$ cat src/rtl/pwm_pkg.sv
// Shared constants and types for the multi-channel PWM generator.
// Optional build macro: PWM_CENTER_ALIGN_EN selects the up/down (centre-aligned) counter.
package pwm_pkg;

  localparam int unsigned PWM_NCH_DEF = 4;
  localparam int unsigned PWM_CW_DEF  = 16;
  localparam int unsigned PWM_PER_MIN = 2;

  typedef logic [PWM_CW_DEF-1:0] pwm_cnt_t;

  typedef enum logic {
    PWM_UP,
    PWM_DN
  } pwm_dir_e;

endpackage

$ cat src/rtl/pwm_multi_gen_if.sv
// Control/status bundle of the PWM generator. Signal names follow the generator's view:
// the slave modport is the generator, the master modport drives it.
interface pwm_multi_gen_if #(
  parameter int unsigned NCH = pwm_pkg::PWM_NCH_DEF,
  parameter int unsigned CW  = pwm_pkg::PWM_CW_DEF
);

  logic              ena_i;
  logic [CW-1:0]     period_i;
  logic [NCH*CW-1:0] duty_i;
  logic [NCH-1:0]    duty_we_i;
  logic [NCH-1:0]    pwm_o;
  logic              sync_o;
  logic              pend_o;

  modport master (
    output ena_i, period_i, duty_i, duty_we_i,
    input  pwm_o, sync_o, pend_o
  );

  modport slave (
    input  ena_i, period_i, duty_i, duty_we_i,
    output pwm_o, sync_o, pend_o
  );

endinterface

$ cat src/rtl/pwm_ch_cmp.sv
// One PWM channel: shadow and active duty registers plus the registered compare output.
module pwm_ch_cmp #(
  parameter int unsigned CW = pwm_pkg::PWM_CW_DEF
) (
  input  logic          clk_i,
  input  logic          rst_i,
  input  logic          ena_i,
  input  logic          le_i,
  input  logic [CW-1:0] cnt_nxt_i,
  input  logic [CW-1:0] duty_i,
  input  logic          duty_we_i,
  output logic          pwm_o
);

  logic [CW-1:0] shadow_q, shadow_d;
  logic [CW-1:0] act_q, act_d;
  logic          pwm_q, pwm_d;

  // Next-state: load event takes the old shadow, a write lands in the shadow afterwards.
  always_comb begin
    act_d    = le_i ? shadow_q : act_q;
    shadow_d = duty_we_i ? duty_i : shadow_q;
    // Compare against next count and next duty so the flop lines up with the counter.
    pwm_d    = ena_i && (cnt_nxt_i < act_d);
  end

  // Channel state registers.
  always_ff @(posedge clk_i or posedge rst_i) begin
    if (rst_i) begin
      shadow_q <= '0;
      act_q    <= '0;
      pwm_q    <= 1'b0;
    end else begin
      shadow_q <= shadow_d;
      act_q    <= act_d;
      pwm_q    <= pwm_d;
    end
  end

  assign pwm_o = pwm_q;

endmodule

$ cat src/rtl/pwm_multi_gen.sv
// NCH-channel phase-aligned PWM generator with double-buffered duty and period.
// Build macro PWM_CENTER_ALIGN_EN: centre-aligned up/down counting; default is saw-tooth.
module pwm_multi_gen
  import pwm_pkg::*;
#(
  parameter int unsigned NCH     = PWM_NCH_DEF,
  parameter int unsigned CW      = PWM_CW_DEF,
  parameter int unsigned PER_RST = 20000
) (
  input logic             clk_i,
  input logic             rst_i,
  pwm_multi_gen_if.slave  bus_io
);

  localparam logic [CW-1:0] PerMin = CW'(PWM_PER_MIN);
  localparam logic [CW-1:0] PerRst = CW'(PER_RST);
  localparam logic [CW-1:0] One    = CW'(1);

  logic [CW-1:0] cnt_q, cnt_d;
  logic [CW-1:0] per_q, per_d;
  logic          ena_q;
  logic          sync_q;
  logic          pend_q, pend_d;
  logic          wrap;
  logic          le;
  logic [NCH-1:0] pwm_w;

`ifdef PWM_CENTER_ALIGN_EN
  pwm_dir_e dir_q, dir_d;
  logic     go_dn;
`endif

  // Counter, period and load-event next-state logic.
  always_comb begin
`ifdef PWM_CENTER_ALIGN_EN
    // The top of the ramp turns the count around even before dir_q has flipped.
    go_dn = (dir_q == PWM_DN) || (cnt_q == per_q - One);
    wrap  = go_dn && (cnt_q == One);
`else
    wrap  = (cnt_q == per_q - One);
`endif
    le     = bus_io.ena_i && (!ena_q || wrap);
    per_d  = per_q;
    cnt_d  = '0;
    pend_d = pend_q;
    if (le) begin
      per_d = (bus_io.period_i < PerMin) ? PerMin : bus_io.period_i;
    end
    if (bus_io.ena_i && !le) begin
`ifdef PWM_CENTER_ALIGN_EN
      cnt_d = go_dn ? cnt_q - One : cnt_q + One;
`else
      cnt_d = cnt_q + One;
`endif
    end
`ifdef PWM_CENTER_ALIGN_EN
    dir_d = dir_q;
    if (!bus_io.ena_i || le) begin
      dir_d = PWM_UP;
    end else if (go_dn) begin
      dir_d = PWM_DN;
    end
`endif
    // A write in the load-event cycle keeps pend set: its value is still waiting.
    if (|bus_io.duty_we_i) begin
      pend_d = 1'b1;
    end else if (le) begin
      pend_d = 1'b0;
    end
  end

  // Shared timing state.
  always_ff @(posedge clk_i or posedge rst_i) begin
    if (rst_i) begin
      cnt_q  <= '0;
      per_q  <= PerRst;
      ena_q  <= 1'b0;
      sync_q <= 1'b0;
      pend_q <= 1'b0;
`ifdef PWM_CENTER_ALIGN_EN
      dir_q  <= PWM_UP;
`endif
    end else begin
      cnt_q  <= cnt_d;
      per_q  <= per_d;
      ena_q  <= bus_io.ena_i;
      sync_q <= le;
      pend_q <= pend_d;
`ifdef PWM_CENTER_ALIGN_EN
      dir_q  <= dir_d;
`endif
    end
  end

  for (genvar k = 0; k < NCH; k++) begin : g_ch
    pwm_ch_cmp #(
      .CW(CW)
    ) u_ch (
      .clk_i     (clk_i),
      .rst_i     (rst_i),
      .ena_i     (bus_io.ena_i),
      .le_i      (le),
      .cnt_nxt_i (cnt_d),
      .duty_i    (bus_io.duty_i[k*CW +: CW]),
      .duty_we_i (bus_io.duty_we_i[k]),
      .pwm_o     (pwm_w[k])
    );
  end

  assign bus_io.pwm_o  = pwm_w;
  assign bus_io.sync_o = sync_q;
  assign bus_io.pend_o = pend_q;

endmodule
$ cat src/flat_wrapper.sv
// flat-port wrapper written by rule: the top's interface ports become plain ports
module pwm_multi_gen_flat import pwm_pkg::*;
#(
  parameter int unsigned NCH     = PWM_NCH_DEF,
  parameter int unsigned CW      = PWM_CW_DEF,
  parameter int unsigned PER_RST = 20000
)
  (clk_i, rst_i, bus_io_ena_i, bus_io_period_i, bus_io_duty_i, bus_io_duty_we_i, bus_io_pwm_o, bus_io_sync_o, bus_io_pend_o);
  pwm_multi_gen_if #(.NCH(NCH), .CW(CW)) bus_io_i ();
  input logic clk_i;
  input logic rst_i;
  input wire logic [$bits(bus_io_i.ena_i)-1:0] bus_io_ena_i;
  input wire logic [$bits(bus_io_i.period_i)-1:0] bus_io_period_i;
  input wire logic [$bits(bus_io_i.duty_i)-1:0] bus_io_duty_i;
  input wire logic [$bits(bus_io_i.duty_we_i)-1:0] bus_io_duty_we_i;
  output wire logic [$bits(bus_io_i.pwm_o)-1:0] bus_io_pwm_o;
  output wire logic [$bits(bus_io_i.sync_o)-1:0] bus_io_sync_o;
  output wire logic [$bits(bus_io_i.pend_o)-1:0] bus_io_pend_o;
  assign bus_io_i.ena_i = bus_io_ena_i;
  assign bus_io_i.period_i = bus_io_period_i;
  assign bus_io_i.duty_i = bus_io_duty_i;
  assign bus_io_i.duty_we_i = bus_io_duty_we_i;
  assign bus_io_pwm_o = bus_io_i.pwm_o;
  assign bus_io_sync_o = bus_io_i.sync_o;
  assign bus_io_pend_o = bus_io_i.pend_o;
  pwm_multi_gen #(.NCH(NCH), .CW(CW), .PER_RST(PER_RST)) u_core (.clk_i(clk_i), .rst_i(rst_i), .bus_io(bus_io_i));
endmodule
$ cat config.mk
export PLATFORM = asap7
export DESIGN_NAME = pwm_multi_gen_flat
export DESIGN_NICKNAME = d
export VERILOG_FILES = /design/src/rtl/pwm_pkg.sv /design/src/rtl/pwm_multi_gen_if.sv /design/src/rtl/pwm_ch_cmp.sv /design/src/rtl/pwm_multi_gen.sv /design/src/flat_wrapper.sv
export SDC_FILE = /design/constraint.sdc
export NUM_CORES = 1
export LEC_CHECK = 0
export BUFFER_PORTS_ARGS = -buffer_cell BUFx2_ASAP7_75t_R
export CORE_UTILIZATION = 32
export CORNER = WC
export CTS_CLUSTER_DIAMETER = 10
export DETAILED_ROUTE_END_ITERATION = 7
export PLACE_DENSITY_LB_ADDON = 0.12
export SYNTH_ARGS = -nofsm -noshare
export SYNTH_HDL_FRONTEND = slang
export SYNTH_SLANG_ARGS = --single-unit
$ cat constraint.sdc
# times in ps, capacitances in fF
create_clock -name clk_i -period 1030 [get_ports clk_i]
set_input_delay 103 -clock clk_i [delete_from_list [all_inputs] [get_ports clk_i]]
set_output_delay 103 -clock clk_i [all_outputs]
set_load 0.5 [all_outputs]
$ cat asap7_excerpts/config.mk
# From asap7/config.mk (excerpt)
# A value set with ?= is a default, which the design's own settings replace.
export DONT_USE_CELLS          = *x1p*_ASAP7* *xp*_ASAP7*
export DONT_USE_CELLS          += SDF* ICG*
export PLACE_DENSITY ?= 0.60
export MIN_ROUTING_LAYER       ?= M2
export MIN_CLK_ROUTING_LAYER   ?= M4
export MAX_ROUTING_LAYER       ?= M7
$ cat asap7_excerpts/tech.lef
# From asap7/lef/asap7_tech_1x_201209.lef (excerpt)
LAYER M2
  TYPE ROUTING ;
  DIRECTION HORIZONTAL ;
  WIDTH 0.018 ;
  PITCH 0.045 0.036 ;
END M2
LAYER M3
  TYPE ROUTING ;
  DIRECTION VERTICAL ;
  PITCH 0.036 ;
  WIDTH 0.018 ;
END M3
LAYER M4
  TYPE ROUTING ;
  DIRECTION HORIZONTAL ;
  PITCH 0.048 ;
  WIDTH 0.024 ;
END M4
LAYER M5
  TYPE ROUTING ;
  DIRECTION VERTICAL ;
  PITCH 0.048 ;
  WIDTH 0.024 ;
END M5
LAYER M6
  TYPE ROUTING ;
  DIRECTION HORIZONTAL ;
  PITCH 0.064 ;
  WIDTH 0.032 ;
END M6
LAYER M7
  TYPE ROUTING ;
  DIRECTION VERTICAL ;
  PITCH 0.064 ;
  WIDTH 0.032 ;
  TYPE ROUTING ;
  DIRECTION VERTICAL ;
END M7
# From asap7/lef/asap7sc7p5t_28_R_1x_220121a.lef (excerpt)
SITE asap7sc7p5t
  CLASS CORE ;
  SIZE 0.054 BY 0.270 ;
END asap7sc7p5t
$ cat asap7_excerpts/setRC.tcl
# From asap7/setRC.tcl (excerpt)
# Resistance in kohm and capacitance in fF, per um of wire. Final timing uses extracted values instead.
set_layer_rc -layer M2 -resistance 4.62311E-02 -capacitance 1.84542E-01
set_layer_rc -layer M3 -resistance 3.63251E-02 -capacitance 1.53955E-01
set_layer_rc -layer M4 -resistance 2.03083E-02 -capacitance 1.89434E-01
set_layer_rc -layer M5 -resistance 1.93005E-02 -capacitance 1.71593E-01
set_layer_rc -layer M6 -resistance 1.18619E-02 -capacitance 1.76146E-01
set_layer_rc -layer M7 -resistance 1.25311E-02 -capacitance 1.47030E-01
set_wire_rc -signal -resistance 3.23151E-02 -capacitance 1.73323E-01
set_wire_rc -clock -resistance 5.13971E-02 -capacitance 1.44549E-01
$ cat asap7_excerpts/cells.lib
/* Excerpt of the cell library that the flow read, with its values unchanged. It holds, for a
   selection of cell families, the type with the most total area after synthesis of run 1. It also
   covers part of the worst setup path after layout of run 1. Delay tables are given for some arcs
   of that path, cut to the rows and columns near its slews and loads. All files have the units and
   conditions of the first. Everything else is left out. */
/* asap7/lib/NLDM/asap7sc7p5t_AO_RVT_SS_nldm_211120.lib.gz */
library (asap7sc7p5t_AO_RVT_SS_nldm_211120) {
  delay_model : table_lookup;
  capacitive_load_unit (1,ff);
  leakage_power_unit : "1pW";
  time_unit : "1ps";
  voltage_unit : "1V";
  input_threshold_pct_fall : 50;
  input_threshold_pct_rise : 50;
  nom_temperature : 100;
  nom_voltage : 0.63;
  output_threshold_pct_fall : 50;
  output_threshold_pct_rise : 50;
  slew_lower_threshold_pct_fall : 10;
  slew_lower_threshold_pct_rise : 10;
  slew_upper_threshold_pct_fall : 90;
  slew_upper_threshold_pct_rise : 90;
  operating_conditions (PVT_0P63V_100C) {
    process : 1;
    temperature : 100;
    voltage : 0.63;
  }
  lu_table_template (delay_template_7x7_x1) {
    variable_1 : input_net_transition;
    variable_2 : total_output_net_capacitance;
  }
  cell (AO21x1_ASAP7_75t_R) {
    area : 0.08748;
    leakage_power () {
      value : 1595.57;
    }
    pin (Y) {
      direction : output;
      function : "(A1 * A2) + (B)";
      max_capacitance : 46.08;
    }
    pin (A1) {
      direction : input;
      capacitance : 0.514506;
    }
    pin (A2) {
      direction : input;
      capacitance : 0.528252;
    }
    pin (B) {
      direction : input;
      capacitance : 0.529141;
    }
  }
  cell (AOI211x1_ASAP7_75t_R) {
    area : 0.17496;
    pin (Y) {
      direction : output;
      function : "(!A1 * !B * !C) + (!A2 * !B * !C)";
      max_capacitance : 46.08;
      timing () {
        related_pin : "A2";
        timing_sense : negative_unate;
        timing_type : combinational;
        cell_rise (delay_template_7x7_x1) {
          index_1 ("10, 20");
          index_2 ("0.72, 1.44, 2.88");
          values ( \
            "21.149, 28.1344, 41.8912", \
            "23.1876, 30.2298, 44.0555" \
          );
        }
      }
    }
    pin (A1) {
      direction : input;
      capacitance : 0.760731;
    }
    pin (A2) {
      direction : input;
      capacitance : 0.842862;
    }
    pin (B) {
      direction : input;
      capacitance : 0.820116;
    }
    pin (C) {
      direction : input;
      capacitance : 0.904409;
    }
  }
}
/* asap7/lib/NLDM/asap7sc7p5t_INVBUF_RVT_SS_nldm_220122.lib.gz */
library (asap7sc7p5t_INVBUF_RVT_SS_nldm_211120) {
  lu_table_template (delay_template_7x7_x1) {
    variable_1 : input_net_transition;
    variable_2 : total_output_net_capacitance;
  }
  cell (BUFx2_ASAP7_75t_R) {
    area : 0.0729;
    pin (Y) {
      direction : output;
      function : "A";
      max_capacitance : 92.16;
      timing () {
        related_pin : "A";
        timing_sense : positive_unate;
        timing_type : combinational;
        cell_fall (delay_template_7x7_x1) {
          index_1 ("20, 40, 80");
          index_2 ("5.76, 11.52, 23.04, 46.08");
          values ( \
            "45.5072, 60.0092, 88.1342, 144.035", \
            "52.5143, 66.8659, 94.9252, 150.788", \
            "64.2226, 78.8034, 106.827, 162.144" \
          );
        }
      }
    }
    pin (A) {
      direction : input;
      capacitance : 0.5065;
    }
  }
}
/* asap7/lib/NLDM/asap7sc7p5t_OA_RVT_SS_nldm_211120.lib.gz */
library (asap7sc7p5t_OA_RVT_SS_nldm_211120) {
  lu_table_template (delay_template_7x7_x1) {
    variable_1 : input_net_transition;
    variable_2 : total_output_net_capacitance;
  }
  cell (OA21x2_ASAP7_75t_R) {
    area : 0.10206;
    leakage_power () {
      value : 2495.68;
    }
    pin (Y) {
      direction : output;
      function : "(A1 * B) + (A2 * B)";
      max_capacitance : 92.16;
    }
    pin (A1) {
      direction : input;
      capacitance : 0.513005;
    }
    pin (A2) {
      direction : input;
      capacitance : 0.542924;
    }
    pin (B) {
      direction : input;
      capacitance : 0.531608;
    }
  }
  cell (OAI21x1_ASAP7_75t_R) {
    area : 0.11664;
    pin (Y) {
      direction : output;
      function : "(!A1 * !A2) + (!B)";
      max_capacitance : 46.08;
      timing () {
        related_pin : "A2";
        timing_sense : negative_unate;
        timing_type : combinational;
        cell_fall (delay_template_7x7_x1) {
          index_1 ("20, 40");
          index_2 ("0.72, 1.44");
          values ( \
            "14.9205, 18.25", \
            "18.8855, 22.7291" \
          );
        }
      }
    }
    pin (A1) {
      direction : input;
      capacitance : 1.02824;
    }
    pin (A2) {
      direction : input;
      capacitance : 0.874367;
    }
    pin (B) {
      direction : input;
      capacitance : 1.16756;
    }
  }
}
/* asap7/lib/NLDM/asap7sc7p5t_SEQ_RVT_SS_nldm_220123.lib */
library (asap7sc7p5t_SEQ_RVT_SS_nldm_220123) {
  lu_table_template (delay_template_7x7) {
    variable_1 : input_net_transition;
    variable_2 : total_output_net_capacitance;
  }
  cell (DFFASRHQNx1_ASAP7_75t_R) {
    area : 0.37908;
    leakage_power () {
      value : 4004.39;
    }
    pin (QN) {
      direction : output;
      function : "IQN";
      max_capacitance : 46.08;
      timing () {
        related_pin : "CLK";
        timing_sense : non_unate;
        timing_type : rising_edge;
        cell_rise (delay_template_7x7) {
          index_1 ("20, 40");
          index_2 ("2.88, 5.76, 11.52");
          values ( \
            "102.605, 124.919, 163.711", \
            "109.524, 131.846, 170.7" \
          );
        }
      }
    }
    pin (CLK) {
      direction : input;
      capacitance : 0.433982;
    }
    pin (D) {
      direction : input;
      capacitance : 0.527811;
    }
    pin (RESETN) {
      direction : input;
      capacitance : 0.704025;
    }
    pin (SETN) {
      direction : input;
      capacitance : 1.02641;
    }
    ff (IQN,IQNN) {
      clear : "!SETN";
      clocked_on : "CLK";
      next_state : "!D";
      preset : "!RESETN";
    }
  }
}
/* asap7/lib/NLDM/asap7sc7p5t_SIMPLE_RVT_SS_nldm_211120.lib.gz */
library (asap7sc7p5t_SIMPLE_RVT_SS_nldm_211120) {
  lu_table_template (delay_template_7x7_x1) {
    variable_1 : input_net_transition;
    variable_2 : total_output_net_capacitance;
  }
  cell (AND4x1_ASAP7_75t_R) {
    area : 0.10206;
    pin (Y) {
      direction : output;
      function : "(A * B * C * D)";
      max_capacitance : 46.08;
      timing () {
        related_pin : "A";
        timing_sense : positive_unate;
        timing_type : combinational;
        cell_rise (delay_template_7x7_x1) {
          index_1 ("80, 160");
          index_2 ("1.44, 2.88");
          values ( \
            "64.7437, 75.8849", \
            "79.0489, 90.3428" \
          );
        }
      }
    }
    pin (A) {
      direction : input;
      capacitance : 0.553061;
    }
    pin (B) {
      direction : input;
      capacitance : 0.510941;
    }
    pin (C) {
      direction : input;
      capacitance : 0.507309;
    }
    pin (D) {
      direction : input;
      capacitance : 0.526481;
    }
  }
  cell (NAND2x1_ASAP7_75t_R) {
    area : 0.08748;
    leakage_power () {
      value : 1019.9;
    }
    pin (Y) {
      direction : output;
      function : "(!A) + (!B)";
      max_capacitance : 46.08;
    }
    pin (A) {
      direction : input;
      capacitance : 0.924899;
    }
    pin (B) {
      direction : input;
      capacitance : 0.924444;
    }
  }
  cell (OR5x1_ASAP7_75t_R) {
    area : 0.11664;
    pin (Y) {
      direction : output;
      function : "(A) + (B) + (C) + (D) + (E)";
      max_capacitance : 46.08;
      timing () {
        related_pin : "E";
        timing_sense : positive_unate;
        timing_type : combinational;
        cell_fall (delay_template_7x7_x1) {
          index_1 ("5, 10, 20");
          index_2 ("1.44, 2.88");
          values ( \
            "77.7301, 88.9244", \
            "78.8959, 90.0949", \
            "80.7947, 91.9709" \
          );
        }
      }
    }
    pin (A) {
      direction : input;
      capacitance : 0.483058;
    }
    pin (B) {
      direction : input;
      capacitance : 0.434739;
    }
    pin (C) {
      direction : input;
      capacitance : 0.433194;
    }
    pin (D) {
      direction : input;
      capacitance : 0.434474;
    }
    pin (E) {
      direction : input;
      capacitance : 0.47167;
    }
  }
}
The excerpt's cells in the synthesized netlist of run 1
- cells by type (library cell ; number ; area (um^2)):
    DFFASRHQNx1 ; 167 ; 63.306
    OA21x2 ; 98 ; 10.002
    NAND2x1 ; 100 ; 8.748
    AO21x1 ; 73 ; 6.386
    BUFx2 ; 66 ; 4.811
    AND4x1 ; 28 ; 2.858
    OAI21x1 ; 12 ; 1.400
    AOI211x1 ; 6 ; 1.050
    OR5x1 ; 9 ; 1.050
    other types (29) ; 430 ; 42.661
    all cells ; 989 ; 142.272

Slew, load and delay along the final worst setup path of run 1
Extracted parasitics: loads include the wires, and delays are computed at the effective capacitance, not at the whole load.
- path type: register -> register
- launch clock arrival: 133.0 ps
- arc by arc (library cell ; timing arc ; edge in and out ; wire delay to the input (ps) ; input transition (ps) ; load (fF) ; cell delay (ps) ; arrival at the output (ps)):
    DFFASRHQNx1 ; CLK to QN ; rise to rise ; 0.0 ; 24.8 ; 5.44 ; 124.0 ; 257.0
    AND4x1 ; B to Y ; rise to rise ; 0.3 ; 99.0 ; 6.14 ; 100.4 ; 357.7
    AND4x1 ; A to Y ; rise to rise ; 0.9 ; 101.4 ; 1.64 ; 70.0 ; 428.6
    AND3x1 ; A to Y ; rise to rise ; 0.1 ; 37.5 ; 1.66 ; 48.8 ; 477.5
    OAI21x1 ; A2 to Y ; rise to fall ; 0.2 ; 33.3 ; 0.52 ; 16.6 ; 494.3
    OR5x1 ; E to Y ; fall to fall ; 0.0 ; 18.8 ; 1.83 ; 83.5 ; 577.8
    BUFx2 ; A to Y ; fall to fall ; 0.3 ; 38.9 ; 14.72 ; 71.2 ; 649.3
    AND2x2 ; B to Y ; fall to fall ; 3.4 ; 87.9 ; 22.00 ; 103.6 ; 756.4
    AND5x1 ; C to Y ; fall to fall ; 7.8 ; 129.0 ; 0.65 ; 66.0 ; 830.2
    AO21x1 ; B to Y ; fall to fall ; 0.1 ; 15.4 ; 1.37 ; 37.9 ; 868.2
    OR3x1 ; A to Y ; fall to fall ; 0.1 ; 21.6 ; 0.64 ; 43.0 ; 911.3
    AO21x1 ; B to Y ; fall to fall ; 0.0 ; 17.7 ; 1.32 ; 38.1 ; 949.5
    AO31x2 ; A2 to Y ; fall to fall ; 0.2 ; 21.3 ; 0.88 ; 30.8 ; 980.5
    AOI211x1 ; A2 to Y ; fall to rise ; 0.1 ; 11.3 ; 0.56 ; 19.9 ; 1000.4
- arrival: 1000.5 ps
- required time: 1129.1 ps
- slack: 128.6 ps

==> key figures, run 1 <==
Run status
  • Outcome: completed

Pwr
  • Pleak: 1610 nW
  • Sw Share: 31.0%
  • PD cells: 2190 mW/mm^2
  • Psw: 0.000114 W
  • P_int: 0.000252 W
  • Max IR drop VDD: 0.00106 V
  • Combinational power share: 21.2%
  • Clock power frac: 35.1%
  • Sequential Power Share: 43.7%
  • Tot Pwr: 0.000367 W

Floorplanning
  • Chip width: 23.1 microns
  • Core footprint: 437 sq um
  • Site Rows: 77
  • Die area: 533 sq um
  • Initial cell density of the core: 32.6%
  • Die height: 23.1 microns
  • IO Pins: 93

Detailed routing
  • Post-Route WL: 3.55 mm
  • Drt wl/cell: 2.44 microns
  • Detailed Routing Iterations Pass 1: 4
  • Vias per cell: 7.09
  • Routed vias: 10300
  • Antenna-violating nets left: 0
  • DRT iter0 DRCs: 200
  • DRC Markers: 0

Worst setup path
  • CP required: 1129 ps
  • Worst path cell trace: AND4x1 -> AND4x1 -> AND3x1 -> OAI21x1 -> OR5x1 -> BUFx2 -> AND2x2 -> AND5x1 -> AO21x1 -> OR3x1 -> AO21x1 -> AO31x2 -> AOI211x1
  • Reg2Reg Setup Slack: 129 ps
  • Largest stage delay on the critical path: 124 ps
  • Crit Path Max Fanout: 25
  • Reg2reg path depth: 13
  • CP max stage cell: DFFASRHQNx1
  • Setup crit end kind: flip-flop
  • Critical Path Source Type: flip-flop
  • Critical path class: reg -> reg
  • Critical Path AT: 1000 ps
  • Crit Reg-Reg Endpoint: u_core.g_ch[1].u_ch.pwm_o
  • Reg2Reg Launch Point: u_core.per_q[1]

Worst hold path
  • Hold Path Depth: 3
  • Hold WC Path Type: in -> reg
  • Min-Delay Endpoint: u_core.per_q[0]
  • Hold path start: bus_io_period_i[0]

Layout
  • Share of layout cells above drive strength 1: 38.9%
  • Nets: 1375
  • Area growth, synth to finish: 18.1%
  • Final Util: 38.5%
  • N_diodes: 0

Yosys
  • Simple-gate area share of the yosys netlist: 20.2%
  • Synth Flop Type: DFFASRHQNx1
  • Seq cells post-synth: 167
  • Area share of the largest cell type after synthesis: 44.5%
  • Sequential area share after synthesis: 44.5%
  • Post-Syn Area: 142 sq um
  • Area contributors post-synth: DFFASRHQNx1, OA21x2, NAND2x1
  • Synth cell types: 38
  • Largest family of logic cells by synthesized area: compound AO/OA/AOI/OAI gates
  • Synth cell count leaders: DFFASRHQNx1, NAND2x1, OA21x2
  • Synth area leader: DFFASRHQNx1
  • Async SR Flop Fraction: 100%
  • Fraction of the mapped netlist area in compound gates: 22.5%
  • Post-Syn Area per Cell: 0.144 sq um
  • Most frequent cell after synthesis: DFFASRHQNx1
  • Adder-cell share of the synthesized area: 1.57%
  • Cells after synthesis: 989
  • XOR/XNOR share of the synthesized area: 4.62%
  • Synth Warn #: 1

Clocking
  • TritonCTS Buffers: 17
  • Cts repair resizes: 0
  • Clock root buffer: BUFx4
  • Worst-path clk slew: 25 ps
  • Postcts setup bufs: 0
  • Clock H-tree levels: 4
  • Maximum buffer depth of the clock tree: 2
  • Skew-Pair Late Insertion Delay: 137 ps
  • CTS tree: done
  • Clock Sinks: 167
  • Hold-fix buffers at CTS: 78

STA
  • Skew final: 10.1 ps
  • Setup TNS: 0 ps
  • Slew margin rel.: 27.8%
  • Worst-Margin Slew: 231 ps
  • Achievable Freq: 1110 MHz
  • Final period utilization: 87.5%
  • Hold slack: 21.2 ps
  • Final hold vios: 0
  • Final Setup Violations: 0
  • Fin crit period: 901 ps
  • Max-slew violations: 0
  • RSZ-0062 raised after global routing: false

GRT
  • First-pass GRT wire length: 5.41 mm
  • Vias in the first global route: 9468
  • Gr usage total: 8.32%
  • Total grt overflow: 0
  • Largest net degree at the start of global routing: 64
  • Grt M2 use: 19.5%
  • GR Layer Usage M4: 2.28%
  • Grt M3 use: 16.6%
  • Busiest grt layer: M2

Place
  • # port buffers: 92
  • HPWL after DPL: 2.51 mm
  • Final RePlAce weighted congestion: 0.560

Flow run
  • Maxcap violations: 0
[state kept, by name, summed over array words and instances, names as in the netlist]
signal / count
u_core.ena_q: 1
u_core.per_q: 16
u_core.bus_io.pend_o: 1
u_core.g_ch.u_ch.shadow_q: 64
u_core.g_ch.u_ch.pwm_o: 4
u_core.g_ch.u_ch.act_q: 64
u_core.bus_io.sync_o: 1
u_core.cnt_q: 16
[metal layers]
layer  part of all wire [%]  wire length [microns]  vias up
M1                        -                      -     3834
M2                       42                   1500     6039
M3                       50                   1770      365
M4                      5.3                    188       82
M5                      2.5                     89        0
M6                        0                      0        0
M7                        0                      0        -
[cell usage in the layout, fill, tap and decap left out, drive strengths merged, types with 3 or more instances in the layout]
cell type and instances:
NAND2 100, OA22 3, AO22 4, BUF 208, OA211 36, AO21 73, INV 100, AND5 6
XNOR2 25, OR3 23, AO32 5, NOR2 18, OR5 9, XOR2 16, AO221 8, AOI211 6
AO211 3, MAJ 17, AOI21 29, AND2 62, OR2 11, AND3 39, OA21 98, OR4 10
NOR3 5, OAI21 12, TIEHI 167, AO31 4, DFFASRHQN 167, AND4 28
[worst max-delay path, delay by kind of cell, from the launching register on]
| kind | cells | cell delay (ps) |
|---|---|---|
| compound gates | 5 | 143 |
| buf+inv | 1 | 71 |
| flops | 1 | 124 |
| simple gates | 7 | 515 |
[power by group through the flow]
| stage | sequential [W] | clock (W) | combinational [W] |
|---|---|---|---|
| 2_1_floorplan | 0.000161 | 0 | 0.0000638 |
| 3_3_place_gp | 0.000164 | 0 | 0.0000735 |
| 3_5_place_dp | 0.000164 | 0 | 0.0000739 |
| 4_1_cts | 0.000161 | 0.000132 | 0.0000780 |
| 5_1_grt | 0.000162 | 0.000137 | 0.0000825 |
| 6_report | 0.000161 | 0.000129 | 0.0000778 |
[kinds of logic (layout without fill, tap and decap cells)]
logic type	after synthesis	in the layout
simple gates	311	311
flops	167	167
fa+ha+maj	17	17
other cells	1	167
xor+xnor	41	41
compound gates	288	288
buf+inv	164	310
[how the worst max path moves through the flow]
stage	startpoint	endpoint	slack [ps]	depth (start not counted)
after floorplan	u_core.per_q[1]	u_core.g_ch[3].u_ch.pwm_o	215	15
final	u_core.per_q[1]	u_core.g_ch[1].u_ch.pwm_o	129	13
after CTS	u_core.per_q[1]	u_core.g_ch[3].u_ch.pwm_o	132	13
after global routing	u_core.per_q[1]	u_core.g_ch[1].u_ch.pwm_o	100	13
after global placement	u_core.per_q[1]	u_core.g_ch[1].u_ch.pwm_o	145	13
after detailed placement	u_core.per_q[1]	u_core.g_ch[0].u_ch.pwm_o	138	13
[cell type report]
type / instances / area [sq um]
Tap cell: 154 / 4.49
Tie cell: 167 / 7.30
Inverter: 91 / 4.13
Timing Repair Buffer: 187 / 13.9
Fill cell: 2213 / 269
Clock inverter: 11 / 1.50
Sequential cell: 167 / 63.3
Clock buffer: 21 / 3.89
Multi-Input combinational cell: 657 / 69.5
[per-stage QoR]
stage	instances	area [sq um]	worst slack (ps)
CTS	1454	168	132
detailed placement	1344	157	138
floorplan	1155	150	215
finish	1455	168	129
global placement	1344	157	145
global route	1455	168	100
No activity file was read; power rests on OpenSTA's default activity.
==> run 2: changes to the inputs <==
PLACE_DENSITY_LB_ADDON = 0.05   (was 0.12)
==> key figures, run 2 (synthesized netlist as in run 1, its figures left out) <==
Run status
  • Outcome: completed

Floorplanning
  • Site Rows: 77
  • Chip width: 23.1 microns
  • Core footprint: 437 sq um
  • IO Pins: 93
  • Initial cell density of the core: 32.6%
  • Die area: 533 sq um
  • Die height: 23.1 microns

STA
  • Final Setup Violations: 0
  • Slew margin rel.: 28.3%
  • Achievable Freq: 1100 MHz
  • RSZ-0062 raised after global routing: false
  • Setup TNS: 0 ps
  • Skew final: 8.73 ps
  • Fin crit period: 908 ps
  • Final period utilization: 88.2%
  • Final hold vios: 0
  • Worst-Margin Slew: 230 ps
  • Max-slew violations: 0

Pwr
  • Tot Pwr: 0.000358 W
  • Pleak: 1600 nW
  • PD cells: 2140 mW/mm^2
  • Max IR drop VDD: 0.000854 V

Detailed routing
  • Vias per cell: 7.03
  • Post-Route WL: 3.60 mm
  • Detailed Routing Iterations Pass 1: 4
  • Drt wl/cell: 2.49 microns
  • DRC Markers: 0
  • M4 Wirelength: 166 microns
  • Max Used Layer: M5
  • Routed M3 length: 1.79 mm
  • Routed vias: 10200
  • Antenna-violating nets left: 0
  • DRT M2 WL: 1.56 mm
  • DRT iter0 DRCs: 243

Clocking
  • Clock root buffer: BUFx4
  • Worst-path clk slew: 24 ps
  • Maximum buffer depth of the clock tree: 2
  • Cts repair resizes: 0
  • CTS tree: done
  • Clock H-tree levels: 4
  • Clock Sinks: 167
  • Skew-Pair Late Insertion Delay: 136 ps
  • Hold-fix buffers at CTS: 77
  • TritonCTS Buffers: 17
  • Postcts setup bufs: 0

Layout
  • N_diodes: 0
  • Commonest non-fill, non-tap cell in the layout: BUFx2
  • Commonest non-fill, non-tap cells in the layout: BUFx2, DFFASRHQNx1, TIEHIx1, NAND2x1, OA21x2
  • Nets: 1374
  • Area growth, synth to finish: 17.4%
  • Fillers: 2270
  • Biggest regs: u_core.g_ch.u_ch.act_q: 64 flops, u_core.g_ch.u_ch.shadow_q: 64 flops
  • Share of layout cells above drive strength 1: 38.6%

Worst hold path
  • Hold Path Depth: 3
  • Min-Delay Endpoint: u_core.per_q[0]
  • Hold path start: bus_io_period_i[0]
  • Hold WC Path Type: in -> reg

Worst setup path
  • Largest stage delay on the critical path: 124 ps
  • Crit Reg-Reg Endpoint: u_core.g_ch[0].u_ch.pwm_o
  • CP required: 1131 ps
  • Reg2reg path depth: 13
  • Critical path class: reg -> reg
  • Setup crit end kind: flip-flop
  • Critical Path Source Type: flip-flop
  • Reg2Reg Setup Slack: 122 ps
  • Crit Path Max Fanout: 34
  • CP max stage cell: DFFASRHQNx1
  • Reg2Reg Launch Point: u_core.per_q[1]
  • Worst path cell trace: AND4x1 -> AND4x1 -> AND3x1 -> OAI21x1 -> OR5x1 -> AO21x2 -> BUFx3 -> AO21x1 -> MAJx2 -> MAJx2 -> OA211x2 -> OA211x2 -> NOR3x1
  • Critical Path AT: 1009 ps

GRT
  • Largest net degree at the start of global routing: 75
  • Vias in the first global route: 9288
  • Total grt overflow: 0
  • First-pass GRT wire length: 5.41 mm
  • Gr usage total: 8.39%

Flow run
  • Maxcap violations: 0

Place
  • # port buffers: 92
  • Final RePlAce weighted congestion: 0.566
  • HPWL after DPL: 2.58 mm
-- run 2: cell count changes in the layout (fill, tap and decap cells not counted) --
cell and delta:
INVx4 -3, INVx3 +2, BUFx3 +2, INVx5 +1, INVx6 -2, CKINVDCx5p33 -2, BUFx2 -4
-- run 2: worst max-delay path by stage --
stage,from,to,slack (ps),depth (start not counted)
finish,u_core.per_q[1],u_core.g_ch[0].u_ch.pwm_o,122,13
detailed placement,u_core.per_q[1],u_core.g_ch[0].u_ch.pwm_o,130,13
global placement,u_core.per_q[1],u_core.g_ch[2].u_ch.pwm_o,134,13
CTS,u_core.per_q[1],u_core.g_ch[0].u_ch.pwm_o,123,13
floorplan,u_core.per_q[1],u_core.g_ch[3].u_ch.pwm_o,215,15
global route,u_core.per_q[1],u_core.g_ch[0].u_ch.pwm_o,92,13
-- run 2: critical path: cells and delay by family, from the launching register on --
family,cells,cell delay [ps]
AOI/OAI and AO/OA,5,240
adders and majority gates,2,90
buffers and inverters,1,75
DFF,1,124
and+or+nand+nor,5,328
-- run 2: where the power goes --
part	internal, W	total [W]	leakage (nW)	switching, W
clock	0.0000631	0.000120	87.9	0.0000565
sequential	0.000146	0.000161	434	0.0000145
combinational	0.0000402	0.0000776	1080	0.0000364
total	0.000249	0.000358	1600	0.000107
-- run 2: metrics by stage --
stage	hold slack, ps	worst slack, ps	utilization, %	instance area [sq um]	std cells
final	16.5	122	38.2	167	1449
after global routing	0.473	92.3	38.2	167	1449
after CTS	6.92	123	38.2	167	1448
after global placement	88.0	134	35.9	157	1344
after floorplan	81.8	215	-	150	1155
after detailed placement	89.5	130	35.9	157	1344
-- run 2: per-layer routing --
layer | vias to the layer above | global-route usage [%]
M7 | - | 0
M6 | 0 | 0
M5 | 0 | 2.25
M4 | 86 | 2.31
M3 | 343 | 16.9
M2 | 5934 | 19.6
M1 | 3827 | -
-- run 2: layout make-up --
class                      count  area, sq um  area share [%]
timing repair buffer         186         13.8            8.28
multi-input combinational    657         69.5            41.6
clock buffer                  20         3.82            2.29
sequential                   167         63.3            37.9
clock inverter                 7        0.612           0.367
tie                          167         7.30            4.37
tap                          154         4.49            2.69
inverter                      91         4.13            2.47
==> run 3: changes to the inputs <==
--- a/config.mk
+++ b/config.mk
@@ -8,2 +8,3 @@
 export BUFFER_PORTS_ARGS = -buffer_cell BUFx2_ASAP7_75t_R
+export CAP_MARGIN = 20
 export CORE_UTILIZATION = 32
==> constraint.sdc (replaced) <==
# times in ps, capacitances in fF
create_clock -name clk_i -period 1030 [get_ports clk_i]
set_input_delay 206 -clock clk_i [delete_from_list [all_inputs] [get_ports clk_i]]
set_output_delay 206 -clock clk_i [all_outputs]
set_load 0.5 [all_outputs]
==> key figures, run 3 (synthesized netlist as in run 1, its figures left out) <==
Run status
  • Outcome: completed

Worst hold path
  • Hold Path Depth: 1
  • Hold WC Path Type: reg -> reg

Layout
  • Share of layout cells above drive strength 1: 34.7%
  • N_diodes: 0
  • Post-Layout Cell Count: 1371
  • Biggest regs: u_core.g_ch.u_ch.act_q: 64 flops, u_core.g_ch.u_ch.shadow_q: 64 flops
  • Commonest non-fill, non-tap cells in the layout: DFFASRHQNx1, TIEHIx1, BUFx2, NAND2x1, OA21x2
  • Area growth, synth to finish: 13.4%
  • Fillers: 2254
  • Final Util: 36.9%
  • Nets: 1296

STA
  • Max-slew violations: 0
  • Achievable Freq: 1100 MHz
  • Skew final: 8.18 ps
  • Setup TNS: 0 ps
  • Worst-Margin Slew: 229 ps
  • Final period utilization: 88.1%
  • RSZ-0062 raised after global routing: false
  • Slew margin rel.: 28.3%
  • Final hold vios: 0
  • Final Setup Violations: 0
  • Fin crit period: 908 ps

Pwr
  • PD cells: 2200 mW/mm^2
  • P_int: 0.000246 W
  • Sw Share: 30.1%
  • Clock power frac: 33.8%
  • Psw: 0.000107 W
  • Pleak: 1530 nW
  • Combinational power share: 20.8%
  • Max IR drop VDD: 0.000850 V
  • Sequential Power Share: 45.4%

Worst setup path
  • Reg2reg path depth: 13
  • Critical Path Source Type: flip-flop
  • Setup crit end kind: flip-flop
  • CP required: 1131 ps
  • Critical path class: reg -> reg
  • Crit Path Max Fanout: 34
  • Critical Path AT: 1009 ps

Detailed routing
  • Antenna-violating nets left: 0
  • Post-Route WL: 3.59 mm
  • Routed vias: 9894
  • Vias per cell: 7.22
  • DRC Markers: 0
  • Drt wl/cell: 2.62 microns
  • DRT iter0 DRCs: 222
  • Detailed Routing Iterations Pass 1: 4

GRT
  • Vias in the first global route: 8945
  • Total grt overflow: 0
  • Gr usage total: 8.34%
  • First-pass GRT wire length: 5.35 mm
  • Largest net degree at the start of global routing: 75

Clocking
  • CTS tree: done
  • Hold-fix buffers at CTS: 0
  • Skew-Pair Late Insertion Delay: 135 ps
  • Worst-path clk slew: 25 ps
  • TritonCTS Buffers: 17
  • Clock Sinks: 167
  • Postcts setup bufs: 0
  • Maximum buffer depth of the clock tree: 2
  • Cts repair resizes: 0
  • Clock H-tree levels: 4
  • Clock root buffer: BUFx4

Floorplanning
  • Initial cell density of the core: 32.6%
  • Core footprint: 437 sq um
  • IO Pins: 93
  • Site Rows: 77
  • Chip width: 23.1 microns
  • Die height: 23.1 microns
  • Die area: 533 sq um

Place
  • # port buffers: 92
  • Cells after DPL: 1344
  • HPWL after DPL: 2.58 mm
  • Final RePlAce weighted congestion: 0.566

Flow run
  • Maxcap violations: 0
==> run 3: cell count changes in the layout (fill, tap and decap cells not counted), sizes merged <==
| cell | before | now |
|---|---|---|
| BUF | 206 | 128 |
==> run 3: path summary, 6_finish.rpt <==
path | slack, ps | end | start
worst max-delay path | 122 | u_core.g_ch[0].u_ch.pwm_o | u_core.per_q[1]
worst min-delay path | 88 | u_core.g_ch[0].u_ch.act_q[8] | u_core.g_ch[0].u_ch.act_q[8]
worst max register to register | 122 | u_core.g_ch[0].u_ch.pwm_o | u_core.per_q[1]
worst min register to register | 88 | u_core.g_ch[0].u_ch.act_q[8] | u_core.g_ch[0].u_ch.act_q[8]
max in group asynchronous | 663 | u_core.per_q[10] | rst_i
min in group asynchronous | 107 | u_core.per_q[7] | rst_i
==> run 3: critical path, cell delays in order (launching register included) <==
cell and delay (ps):
DFFASRHQNx1 124, AND4x1 100, AND4x1 70, AND3x1 48
OAI21x1 16, OR5x1 89, AO21x2 65, BUFx3 75
AO21x1 59, MAJx2 48, MAJx2 42, OA211x2 49
OA211x2 52, NOR3x1 22
==> run 3: per-layer routing <==
metal / track usage [%] / vias to the layer above / wire length, microns
M6: 0 / 0 / 0
M5: 2.20 / 0 / 84
M3: 16.7 / 322 / 1780
M7: 0 / - / 0
M4: 2.37 / 87 / 166
M1: - / 3671 / -
M2: 19.5 / 5814 / 1560
==> run 3: area by class of cell <==
cell class	instances	area, sq um	share of cell area [%]
multi-input cells	657	69.5	43.1
flip-flops and latches	167	63.3	39.2
repair buffers	108	8.14	5.04
tie cells	167	7.30	4.53
well taps	154	4.49	2.78
inverters	91	4.13	2.56
clock buffers	20	3.82	2.37
clock inverters	7	0.612	0.380
==> run 3: power by group through the flow <==
stage           logic, W  clock network (W)  registers [W]
2_1_floorplan  0.0000638                  0       0.000161
3_3_place_gp   0.0000739                  0       0.000164
3_5_place_dp   0.0000740                  0       0.000164
4_1_cts        0.0000742           0.000123       0.000161
5_1_grt        0.0000782           0.000129       0.000162
6_report       0.0000737           0.000120       0.000161
==> run 3: metrics by stage <==
stage	power, W	instance area, sq um	hold slack, ps	setup slack (ps)
after floorplan	0.000225	150	81.8	215
after global placement	0.000238	157	88.0	134
after detailed placement	0.000238	157	89.5	130
after CTS	0.000359	161	89.4	123
after global routing	0.000369	161	85.1	92.3
final	0.000354	161	87.7	122
